`config.mk`:
```
export PLATFORM = asap7
export DESIGN_NAME = event_encoder
export DESIGN_NICKNAME = d
export VERILOG_FILES = /design/src/rtl/event_encoder.sv
export SDC_FILE = /design/constraint.sdc
export NUM_CORES = 1
export LEC_CHECK = 0
export BUFFER_PORTS_ARGS = -buffer_cell BUFx2_ASAP7_75t_R
export CORE_AREA = 1.5 1.5 5.6 5.8
export CORNER = BC
export DETAILED_ROUTE_END_ITERATION = 7
export DIE_AREA = 0 0 7.1 7.3
export GPL_ROUTABILITY_DRIVEN = 0
export SETUP_SLACK_MARGIN = 20.0
export SLEW_MARGIN = 20
export SYNTH_ARGS = -nofsm -noshare
export SYNTH_HDL_FRONTEND = slang
export SYNTH_SLANG_ARGS = --single-unit
```
`constraint.sdc`:
```
# times in ps, capacitances in fF
create_clock -name clk -period 208 [get_ports clk]
set_input_delay 0 -clock clk [delete_from_list [all_inputs] [get_ports clk]]
set_output_delay 0 -clock clk [all_outputs]
set_load 1 [all_outputs]
```
`src/rtl/event_encoder.sv`:
```
// event_encoder: captures events on N = 2**WIDTH request lines into a pending
// vector and issues them one at a time as a binary index over a valid/ready
// handshake.
//   EDGE = 1 : capture rising edges; EDGE = 0 : capture levels.
//   RR   = 0 : fixed priority (lowest index); RR = 1 : round-robin.
// Optional build macro EVENT_ENCODER_DROP_CNT_EN adds an 8-bit saturating
// drop_cnt port counting events merged into an already-pending line.
module event_encoder #(
    parameter int WIDTH = 2,
    parameter int EDGE  = 1,
    parameter int RR    = 0
) (
    input  logic                  clk,
    input  logic                  reset,
    input  logic [2**WIDTH-1:0]   in,
    output logic [WIDTH-1:0]      out_idx,
    output logic                  out_valid,
    input  logic                  out_ready,
    output logic [2**WIDTH-1:0]   pending,
    output logic                  busy
`ifdef EVENT_ENCODER_DROP_CNT_EN
    ,
    output logic [7:0]            drop_cnt
`endif
);

    localparam int N = 2**WIDTH;

    // First set bit of vec searched upward from start, wrapping at N-1.
    // Iterating downward lets the smallest offset from start win.
    function automatic logic [WIDTH-1:0] pick_first(input logic [N-1:0] vec,
                                                    input logic [WIDTH-1:0] start);
        logic [WIDTH-1:0] idx;
        logic [WIDTH-1:0] res;
        res = start;
        for (int k = N - 1; k >= 0; k--) begin
            idx = start + WIDTH'(k);
            if (vec[idx]) begin
                res = idx;
            end else begin
                res = res;
            end
        end
        return res;
    endfunction

    // Number of set bits in vec (at most N, fits in WIDTH+1 bits).
    function automatic logic [WIDTH:0] popcount(input logic [N-1:0] vec);
        logic [WIDTH:0] cnt;
        cnt = '0;
        for (int k = 0; k < N; k++) begin
            cnt = cnt + {{WIDTH{1'b0}}, vec[k]};
        end
        return cnt;
    endfunction

    logic [N-1:0]     in_prev_r;
    logic [N-1:0]     pending_r;
    logic [WIDTH-1:0] out_idx_r;
    logic             out_valid_r;
    logic [WIDTH-1:0] rr_ptr_r;

    logic [N-1:0]     set_s;
    logic [N-1:0]     clr_s;
    logic [WIDTH-1:0] start_s;
    logic [WIDTH-1:0] sel_s;
    logic             load_s;
    logic             issue_s;

    // Event detection, output-stage availability and index selection.
    always_comb begin
        set_s   = (EDGE != 0) ? (in & ~in_prev_r) : in;
        load_s  = !out_valid_r || out_ready;
        start_s = (RR != 0) ? rr_ptr_r : '0;
        sel_s   = pick_first(pending_r, start_s);
        issue_s = load_s && (|pending_r);
        clr_s   = '0;
        if (issue_s) begin
            clr_s[sel_s] = 1'b1;
        end else begin
            clr_s = '0;
        end
    end

    // Capture history, pending events, output register and round-robin pointer.
    // Set is OR-ed in after clear so a fresh event on the issued line survives.
    always_ff @(posedge clk) begin
        if (reset) begin
            in_prev_r   <= in;
            pending_r   <= '0;
            out_idx_r   <= '0;
            out_valid_r <= 1'b0;
            rr_ptr_r    <= '0;
        end else begin
            in_prev_r <= in;
            pending_r <= (pending_r & ~clr_s) | set_s;
            if (issue_s) begin
                out_idx_r   <= sel_s;
                out_valid_r <= 1'b1;
                rr_ptr_r    <= sel_s + WIDTH'(1'b1);
            end else if (load_s) begin
                out_valid_r <= 1'b0;
            end
        end
    end

`ifdef EVENT_ENCODER_DROP_CNT_EN
    logic [7:0]       drop_cnt_r;
    logic [WIDTH:0]   drop_inc_s;
    logic [WIDTH+8:0] drop_sum_s;

    // Events that land on a line already pending (and not being cleared) merge.
    always_comb begin
        drop_inc_s = popcount(set_s & pending_r & ~clr_s);
        drop_sum_s = {{(WIDTH+1){1'b0}}, drop_cnt_r} + {8'd0, drop_inc_s};
    end

    // Saturating count of merged (dropped) events.
    always_ff @(posedge clk) begin
        if (reset) begin
            drop_cnt_r <= 8'd0;
        end else if (drop_sum_s > {{(WIDTH+1){1'b0}}, 8'd255}) begin
            drop_cnt_r <= 8'd255;
        end else begin
            drop_cnt_r <= drop_sum_s[7:0];
        end
    end

    assign drop_cnt = drop_cnt_r;
`endif

    assign out_idx   = out_idx_r;
    assign out_valid = out_valid_r;
    assign pending   = pending_r;
    assign busy      = (|pending_r) || out_valid_r;

endmodule

```
* After elaboration in Yosys (flattened, before gate mapping)
Index checks and enable logic that the tools add are counted.
** Storage, ports and cells
- Word-level logic and storage cells :: 27
- Output and inout port bits :: 8
- Memory bits (writable) :: 0
- ROM bits :: 0
- Register bits after elaboration :: 11
- Memories kept :: 0
- Input port bits :: 7
- Latch bits :: 0
** Cells by class
- Eq/ne operators :: 0
- Div/mod/pow operators :: 0
- Bitwise operators :: 5
- Reduce and logical (&&, ||, !) cells :: 7
- Muxes and demuxes :: 9
- Multiply operators :: 0
- Order comparisons :: 2
- $add $sub $neg :: 0
- Shift-type cells :: 0
** Operators by type and width (count)
- bitwise AND 4 bit :: 2
- 2-to-1 mux 2 bit :: 4
- inverter 4 bit :: 2
- 2-to-1 mux 4 bit :: 1
- bitwise OR 4 bit :: 1
- OR reduction 4 bit :: 1
- less-than comparator 2 x 3 -> 1 bit, second input constant :: 1
- 2-to-1 mux 1 bit :: 3
- demux 1 bit (select 2 bit) :: 1
- >= comparator 2 x 1 -> 1 bit, second input constant :: 1
- logical AND 1 bit :: 2
- logical OR 1 bit :: 2
- nonzero test 2 bit :: 1
- zero test 1 bit :: 1

* Longest topological paths before layout
Gate-level depths: netlist (run 1).
- Depth after elaboration :: 12
- Depth in mapped cells :: 4
- Depth with buffers taken out :: 3

* Worst setup path after synthesis (run 1)
Ideal clock, no wire load.
- Kind :: flip-flop to flip-flop
- Start point :: register pending_r[2], in the netlist pending[2]
- End point :: register out_idx_r[0], in the netlist out_idx[0]
- Stages on the path, launching flop included :: 4
- Slack :: 75.7 ps
- Buffers on the path :: 0
- Required time :: 192.9 ps
- Arrival :: 117.2 ps
- Clock period less this slack :: 132.3 ps
- Library setup time :: 15.1 ps
- Cell sequence :: DFFHQNx1 AND4x2 OA211x2 AO31x2
** Between the ends
- Cells in the longest elaborated chain, start to end :: 3
- Elaborated cells between the ends (all ways) :: 5
- Those cells by class :: mux (3); reduce/logical (2)
** Ends and longest elaborated chain
- start, declared :: RTL line 58 : logic [N-1:0] pending_r;
- start signal, assigned :: RTL line 96 : pending_r <= (pending_r & ~clr_s) | set_s;
- 2-to-1 mux 2 bit (3 in a row) :: RTL line 38 : if (vec[idx]) begin
- end signal, assigned :: RTL line 98 : out_idx_r <= sel_s;
- end, declared :: RTL line 59 : logic [WIDTH-1:0] out_idx_r;
Several ways; a longest one is shown, not always the timed one.
A chain may end at the register's enable or synchronous reset.

* Worst setup path after layout (run 1)
- Start point :: register pending_r[2], in the netlist pending[2]
- End point :: output port busy
** Between the ends
- Cells in the longest elaborated chain, start to end :: 2
** Ends and longest elaborated chain
- OR reduction 4 bit :: RTL line 135 : assign busy = (|pending_r) || out_valid_r;
- logical OR 1 bit :: RTL line 135
- end, declared :: RTL line 20 : output logic busy
No other way between the ends.

==> results of run 1 <==
## cell type report
class                           count  area share [%]
Sequential cell                    11            33.4
Multi-Input combinational cell     25            27.2
Timing Repair Buffer               29            22.0
Tap cell                           30            9.10
Clock buffer                        4            4.70
Inverter                            8            3.64
## cells by family (layout without fill, tap and decap cells)
| group | Yosys count | in the layout | synth area share [%] |
|---|---|---|---|
| compound gates | 14 | 14 | 25.9 |
| flops | 11 | 11 | 51.4 |
| simple gates | 11 | 11 | 15.9 |
| buf+inv | 9 | 41 | 6.78 |
## worst max-delay path, delay by kind of cell, from the launching register on
| family | cells | cell delay [ps] |
|---|---|---|
| AND/OR/NAND/NOR | 2 | 44 |
| flip-flops | 1 | 48 |
| buffers and inverters | 1 | 14 |
## synth_stat cells
master    number  area (um2)
AO31x2         1       0.233
AO21x1         3       0.262
NOR2x1         3       0.262
OR2x2          1      0.0875
NAND2x1        4       0.350
BUFx2          1      0.0729
DFFHQNx1      11        3.21
AOI21x1        3       0.350
INVx1          8       0.350
OA211x2        2       0.233
OA21x2         4       0.408
AND2x2         2       0.175
AO22x1         1       0.131
AND4x2         1       0.117
## metrics by stage
step                hold WS, ps  power, W  cell area (um2)
finish                     1.91  0.000203             9.61
global route               1.21  0.000208             9.61
CTS                        1.95  0.000204             9.61
detailed placement         2.62  0.000119             8.06
global placement           2.56  0.000119             8.06
floorplan                 -9.20  0.000110             6.24
## metal layers
| layer | share of wire [%] | GRT usage, % |
|---|---|---|
| M6 | 0 | 0 |
| M3 | 41 | 5.17 |
| M7 | 0 | 0 |
| M5 | 5.3 | 1.36 |
| M2 | 43 | 5.79 |
| M4 | 11 | 2.35 |
## worst paths after layout
| check | startpoint | to | slack, ps | cells after the start |
|---|---|---|---|---|
| max | pending[2]$_SDFF_PP0_ | busy | 71 | 3 |
| min | out_ready | out_valid$_SDFFE_PP0P_ | 2 | 4 |
| max reg2reg | pending[2]$_SDFF_PP0_ | out_idx[0]$_SDFFE_PP0P_ | 75 | 3 |
| min reg2reg | in_prev_r[3]$_DFF_P_ | pending[3]$_SDFF_PP0_ | 41 | 2 |
## where the power goes
| part | leakage (nW) | internal, W | switching [W] |
|---|---|---|---|
| clock | 0.359 | 0.0000516 | 0.0000286 |
| combinational | 3.28 | 0.0000198 | 0.0000148 |
| sequential | 1.74 | 0.0000842 | 0.00000381 |
## flip-flops by register name, indices dropped and copies added, names as in the netlist
signal     flops
out_valid      1
in_prev_r      4
out_idx        2
pending        4
==> impl_metrics.env, run 1 <==
export IMPL_status="finished clean"
export IMPL_wl_m4_um=12
export IMPL_leakage_nw=5.38
export IMPL_fin_crit_ps=137
export IMPL_layout_setup_ws_ps=70.9
export IMPL_irDropWorstVdd_mv=5.21
export IMPL_final_util_pct=58.6
export IMPL_diodes=0
export IMPL_nFillCells=106
export IMPL_grt_pass1_vias=482
export IMPL_path_cells="AND4x2 -> NAND2x1 -> BUFx2"
export IMPL_pre_cts_slack_ps=72.3
export IMPL_clock_fmax_ghz=7.29
export IMPL_drive_gt1_share_pct=57.1
export IMPL_wl_m2_um=49
export IMPL_detail_route_antenna_nets=0
export IMPL_vias=460
export IMPL_grt_util_all_layers_pct=2.96
export IMPL_setup_viol=0
export IMPL_final_cell_mix="BUFx2, DFFHQNx1, INVx1, NAND2x1, OA21x2"
export IMPL_dr_pass1_iters=2
export IMPL_rsz0062_at_grt="no"
export IMPL_crit_path_end_kind="primary output"
export IMPL_hpwl_um=87.3
export IMPL_grt_pass1_wl_um=188
export IMPL_final_common_cell="BUFx2"
export IMPL_stdcell_count=107
export IMPL_area_growth_synth_to_final_pct=54.0
export IMPL_grt_max_degree=8
export IMPL_placedCellCount=88
export IMPL_path_clk_slew_ps=16
export IMPL_crit_path_max_incr_delay_ps=48
export IMPL_start_util_pct=38.0
export IMPL_die_x_um=7.10
export IMPL_worst_slew_pin_slew_ps=36.1
export IMPL_timing_slew_headroom_pct=88.7
export IMPL_viasPerCell=4.30
export IMPL_drt_wirelength_per_cell_um=1.07
export IMPL_drtIter0Drc=15
export IMPL_grt_ovfl_total=0
export IMPL_slowest_stage="DFFHQNx1"
export IMPL_multiInputGateArea_um2=2.61
export IMPL_drc_errors=0
export IMPL_core_area_um2=16.4
export IMPL_nets=85
export IMPL_worstHoldPathType="input port to register"
export IMPL_tns_ps=0
export IMPL_netlist_area_um2=6.24
export IMPL_rows=15
export IMPL_numCtsBuffers=3
export IMPL_die_y_um=7.30
export IMPL_port_buffers=14
export IMPL_cts_htree_levels=1
export IMPL_cts_hold_repair_buffers=15
export IMPL_clock_sink_count=11
export IMPL_synth_warnings=1
export IMPL_dieArea_um2=51.8
export IMPL_synth_area_per_cell_um2=0.139
export IMPL_dr_wl_m3_um=47
export IMPL_slew_violations=0
export IMPL_start_kind="register"
export IMPL_cp_max_fo=5
export IMPL_final_hold_violation_count=0
export IMPL_cts_max_path_buffers=2
export IMPL_post_cts_resize_count=0
export IMPL_powerDensity_nw_per_um2=21100
export IMPL_cts_setup_buffers=0
export IMPL_required_ps=208
export IMPL_cts_tree="done"
export IMPL_regArea_um2=3.21
export IMPL_synth_cell_type_count=14
export IMPL_drv_cap=0
export IMPL_fin_worst_skew_ps=2.07
export IMPL_ys_seq_area_share_pct=51.4
export IMPL_root_buffer="BUFx2"
export IMPL_crit_arrival_ps=137
export IMPL_syn_instance_count=45
export IMPL_ios=15
export IMPL_crit_type="register to primary output"
export IMPL_drt_wl_total_um=114
export IMPL_worstSkewPairLatency_ps=30
export IMPL_synthesis_nets=52
export IMPL_ys_ff_latch=11
export IMPL_period_share_pct=65.9
Power figures use the tool's default switching activity.
==> run 2, diff against run 1 <==
Clock period 208 ps to 140 ps, I/O delays scaled along.
==> impl_metrics.env, run 2 (synthesized netlist as in run 1, its figures left out) <==
export IMPL_drc_errors=0
export IMPL_port_buffers=14
export IMPL_grt_pass1_vias=539
export IMPL_ios=15
export IMPL_seq_power_share_pct=41.0
export IMPL_cts_tree="done"
export IMPL_root_buffer="BUFx2"
export IMPL_die_y_um=7.30
export IMPL_crit_arrival_ps=134
export IMPL_setup_viol=0
export IMPL_diodes=0
export IMPL_status="finished clean"
export IMPL_combPwrFrac_pct=21.1
export IMPL_pre_cts_slack_ps=10.2
export IMPL_worstHoldPathType="input port to register"
export IMPL_cp_max_fo=2
export IMPL_drt_wl_total_um=126
export IMPL_rows=15
export IMPL_cts_max_path_buffers=2
export IMPL_required_ps=140
export IMPL_numCtsBuffers=3
export IMPL_switching_share_pct=23.4
export IMPL_dr_wl_m3_um=58
export IMPL_clock_fmax_ghz=7.49
export IMPL_die_x_um=7.10
export IMPL_powerDensity_nw_per_um2=30300
export IMPL_grt_util_all_layers_pct=3.34
export IMPL_fin_worst_skew_ps=1.84
export IMPL_wl_m4_um=10
export IMPL_final_cell_mix="BUFx2, DFFHQNx1, BUFx3, INVx1"
export IMPL_tns_ps=0
export IMPL_grt_ovfl_total=0
export IMPL_hpwl_um=86.8
export IMPL_detail_route_antenna_nets=0
export IMPL_drtIter0Drc=18
export IMPL_grt_max_degree=8
export IMPL_fin_worst_hold_slack_ps=1.85
export IMPL_slew_violations=0
export IMPL_dieArea_um2=51.8
export IMPL_final_common_cell="BUFx2"
export IMPL_fin_crit_ps=133
export IMPL_clkPwrFrac_pct=37.9
export IMPL_drive_gt1_share_pct=61.6
export IMPL_min_path_cells=4
export IMPL_dr_pass1_iters=2
export IMPL_p_int_w=0.000242
export IMPL_start_kind="register"
export IMPL_layout_setup_ws_ps=6.50
export IMPL_final_hold_violation_count=0
export IMPL_r2r_cells=4
export IMPL_vias=517
export IMPL_grt_pass1_wl_um=210
export IMPL_worst_slew_pin_slew_ps=36.1
export IMPL_worstSkewPairLatency_ps=30
export IMPL_crit_type="register to primary output"
export IMPL_core_area_um2=16.4
export IMPL_crit_path_end_kind="primary output"
export IMPL_drv_cap=0
export IMPL_wl_m2_um=48
export IMPL_rsz0062_at_grt="yes"
export IMPL_area_growth_synth_to_final_pct=66.8
export IMPL_nFillCells=85
export IMPL_irDropWorstVdd_mv=7.91
export IMPL_place_area_um2=8.24
export IMPL_start_util_pct=38.0
export IMPL_p_switching_w=0.0000737
export IMPL_nets=94
export IMPL_path_clk_slew_ps=17
export IMPL_clock_sink_count=11
export IMPL_cts_htree_levels=1
export IMPL_period_share_pct=95.4
export IMPL_timing_slew_headroom_pct=88.7
export IMPL_stdcell_area_um2=10.4
export IMPL_leakage_nw=6.26
export IMPL_drt_wirelength_per_cell_um=1.09
export IMPL_final_util_pct=63.5
export IMPL_viasPerCell=4.46
## run 2: metrics by stage
stage | instances | total power [W]
floorplan | 45 | 0.000163
global placement | 90 | 0.000180
detailed placement | 90 | 0.000180
CTS | 115 | 0.000316
global route | 116 | 0.000325
finish | 116 | 0.000316
## run 2: metal layers
layer / part of all wire (%) / track usage (%) / vias up
M3: 46 / 5.80 / 27
M4: 7.9 / 2.03 / 11
M7: 0 / 0 / -
M6: 0 / 0 / 0
M5: 7.1 / 2.21 / 0
M1: - / - / 227
M2: 38 / 6.55 / 252
## run 2: power by group through the flow
stage | registers (W) | clock network, W | logic (W)
after floorplan | 0.000134 | 0 | 0.0000290
after global placement | 0.000134 | 0 | 0.0000465
after detailed placement | 0.000134 | 0 | 0.0000464
after CTS | 0.000129 | 0.000121 | 0.0000659
after global routing | 0.000130 | 0.000126 | 0.0000698
final | 0.000129 | 0.000120 | 0.0000665
## run 2: worst paths after layout
check / end / from / slack [ps]
max reg2reg: out_idx[0]$_SDFFE_PP0P_ / pending[2]$_SDFF_PP0_ / 11
min reg2reg: pending[1]$_SDFF_PP0_ / in_prev_r[1]$_DFF_P_ / 41
min: out_valid$_SDFFE_PP0P_ / out_ready / 2
max: busy / pending[2]$_SDFF_PP0_ / 7
## run 2: worst max-delay path, stage by stage (launching register included)
cell	delay, ps
DFFHQNx1	42
AND4x2	28
BUFx3	14
NAND2x1	6
BUFx3	13
## run 2: repair_timing
item / CTS / global route
cloned: 0 / 0
resized for setup: 1 / 0
endpoints found under the hold margin: 10 / 0
hold buffers: 15 / 0
endpoints found under the setup margin: 2 / 5
setup buffers: 6 / 1
pin swaps: 1 / 5
## run 2: final cells by class
class                      instances  area, um2  area share [%]
inverter                           8      0.350            3.36
tap                               30      0.875            8.40
sequential                        11       3.21            30.8
timing repair buffer              38       2.92            28.0
clock buffer                       4      0.452            4.34
multi-input combinational         25       2.61            25.1
==> run 3, diff against run 2 <==
Settings changed: REMOVE_ABC_BUFFERS set to 1.
==> impl_metrics.env, run 3 (synthesized netlist as in run 1, its figures left out) <==
export IMPL_status="finished clean"
export IMPL_crit_path_end_kind="primary output"
export IMPL_start_kind="register"
export IMPL_cp_max_fo=3
export IMPL_combPwrFrac_pct=19.3
export IMPL_port_buffers=14
export IMPL_core_area_um2=16.4
export IMPL_final_hold_violation_count=0
export IMPL_cts_tree="done"
export IMPL_clock_fmax_ghz=7.35
export IMPL_worstSkewPairLatency_ps=30
export IMPL_period_share_pct=97.2
export IMPL_r2r_end="out_idx[0]$_SDFFE_PP0P_"
export IMPL_drt_wirelength_per_cell_um=1.04
export IMPL_cts_max_path_buffers=2
export IMPL_worstHoldPathType="input port to register"
export IMPL_drtIter0Drc=3
export IMPL_crit_arrival_ps=136
export IMPL_die_y_um=7.30
export IMPL_detail_route_antenna_nets=0
export IMPL_ios=15
export IMPL_seq_power_share_pct=41.8
export IMPL_diodes=0
export IMPL_nets=90
export IMPL_rr_startpoint="pending[3]$_SDFF_PP0_"
export IMPL_setup_viol=0
export IMPL_grt_max_degree=8
export IMPL_powerDensity_nw_per_um2=30800
export IMPL_path_clk_slew_ps=17
export IMPL_leakage_nw=5.89
export IMPL_dr_wl_m3_um=46
export IMPL_numCtsBuffers=3
export IMPL_clock_sink_count=11
export IMPL_rsz0062_at_grt="yes"
export IMPL_holdPathEnd="out_valid$_SDFFE_PP0P_"
export IMPL_timing_slew_headroom_pct=88.8
export IMPL_cts_htree_levels=1
export IMPL_r2r_cells=4
export IMPL_vias=519
export IMPL_die_x_um=7.10
export IMPL_clkPwrFrac_pct=38.8
export IMPL_required_ps=140
export IMPL_drc_errors=0
export IMPL_p_switching_w=0.0000725
export IMPL_fin_worst_skew_ps=2.19
export IMPL_fin_worst_hold_slack_ps=1.42
export IMPL_dieArea_um2=51.8
export IMPL_p_int_w=0.000237
export IMPL_final_cell_mix="BUFx2, DFFHQNx1, INVx1, BUFx3"
export IMPL_viasPerCell=4.63
export IMPL_rows=15
export IMPL_drive_gt1_share_pct=59.8
export IMPL_rrSetupSlack_ps=9
export IMPL_top_layer_used="M5"
export IMPL_final_common_cell="BUFx2"
export IMPL_final_util_pct=61.3
export IMPL_irDropWorstVdd_mv=8.38
export IMPL_root_buffer="BUFx2"
export IMPL_start_util_pct=38.0
export IMPL_grt_pass1_vias=505
export IMPL_grt_ovfl_total=0
export IMPL_drt_wl_total_um=117
export IMPL_fin_crit_ps=136
export IMPL_wl_m4_um=13
export IMPL_hpwl_um=90.9
export IMPL_grt_util_all_layers_pct=3.13
export IMPL_wl_m2_um=50
export IMPL_min_path_cells=4
export IMPL_worst_slew_pin_slew_ps=35.7
export IMPL_drv_cap=0
export IMPL_area_growth_synth_to_final_pct=61.2
export IMPL_slew_violations=0
export IMPL_switching_share_pct=23.4
export IMPL_dr_pass1_iters=2
export IMPL_min_delay_start="out_ready"
export IMPL_crit_type="register to primary output"
export IMPL_grt_pass1_wl_um=201
## run 3: how the worst max path moves through the flow
stage	to	startpoint
CTS	busy	pending[3]$_SDFF_PP0_
global placement	out_idx[0]$_SDFFE_PP0P_	pending[0]$_SDFF_PP0_
floorplan	out_idx[0]$_SDFFE_PP0P_	pending[2]$_SDFF_PP0_
finish	busy	pending[3]$_SDFF_PP0_
detailed placement	out_idx[0]$_SDFFE_PP0P_	pending[0]$_SDFF_PP0_
global route	busy	pending[3]$_SDFF_PP0_
## run 3: layout make-up
cell class / instances / area, um2
clock buffers: 4 / 0.452
inverters: 8 / 0.350
fillers: 96 / 6.34
flip-flops and latches: 11 / 3.21
multi-input cells: 25 / 2.61
well taps: 30 / 0.875
repair buffers: 34 / 2.57
## run 3: layer usage
metal	track usage, %	up-vias
M4	2.19	9
M6	0	0
M3	4.98	28
M2	6.56	263
M7	0	-
M5	1.87	0
M1	-	219
## run 3: power groups by stage
stage | Clock [W] | Sequential (W) | Combinational, W
2_1_floorplan | 0 | 0.000134 | 0.0000274
3_3_place_gp | 0 | 0.000134 | 0.0000464
3_5_place_dp | 0 | 0.000134 | 0.0000465
4_1_cts | 0.000121 | 0.000130 | 0.0000606
5_1_grt | 0.000125 | 0.000130 | 0.0000630
6_report | 0.000120 | 0.000130 | 0.0000599
## run 3: per-stage QoR
step | setup slack [ps] | instance area (um2) | std cells | setup TNS [ps] | total power, W
2_1_floorplan | 7.69 | 6.17 | 44 | 0 | 0.000161
3_3_place_gp | 10.4 | 8.24 | 90 | 0 | 0.000180
3_5_place_dp | 8.03 | 8.24 | 90 | 0 | 0.000181
4_1_cts | 2.78 | 10.1 | 112 | 0 | 0.000312
5_1_grt | -1.31 | 10.1 | 112 | -1.31 | 0.000318
6_report | 3.87 | 10.1 | 112 | 0 | 0.000310
## run 3: what timing repair did
action,4_1_cts,5_1_grt
resized for setup,1,0
hold buffers,15,0
endpoints found under the setup margin,3,5
endpoints found under the hold margin,10,0
setup buffers,3,0
cloned,0,0
pin swaps,1,4
## run 3: worst max-delay path: stages, from the launching register on
cell and delay (ps):
DFFHQNx1 43, AND4x2 29, BUFx3 15, NAND2x1 6, BUFx3 13
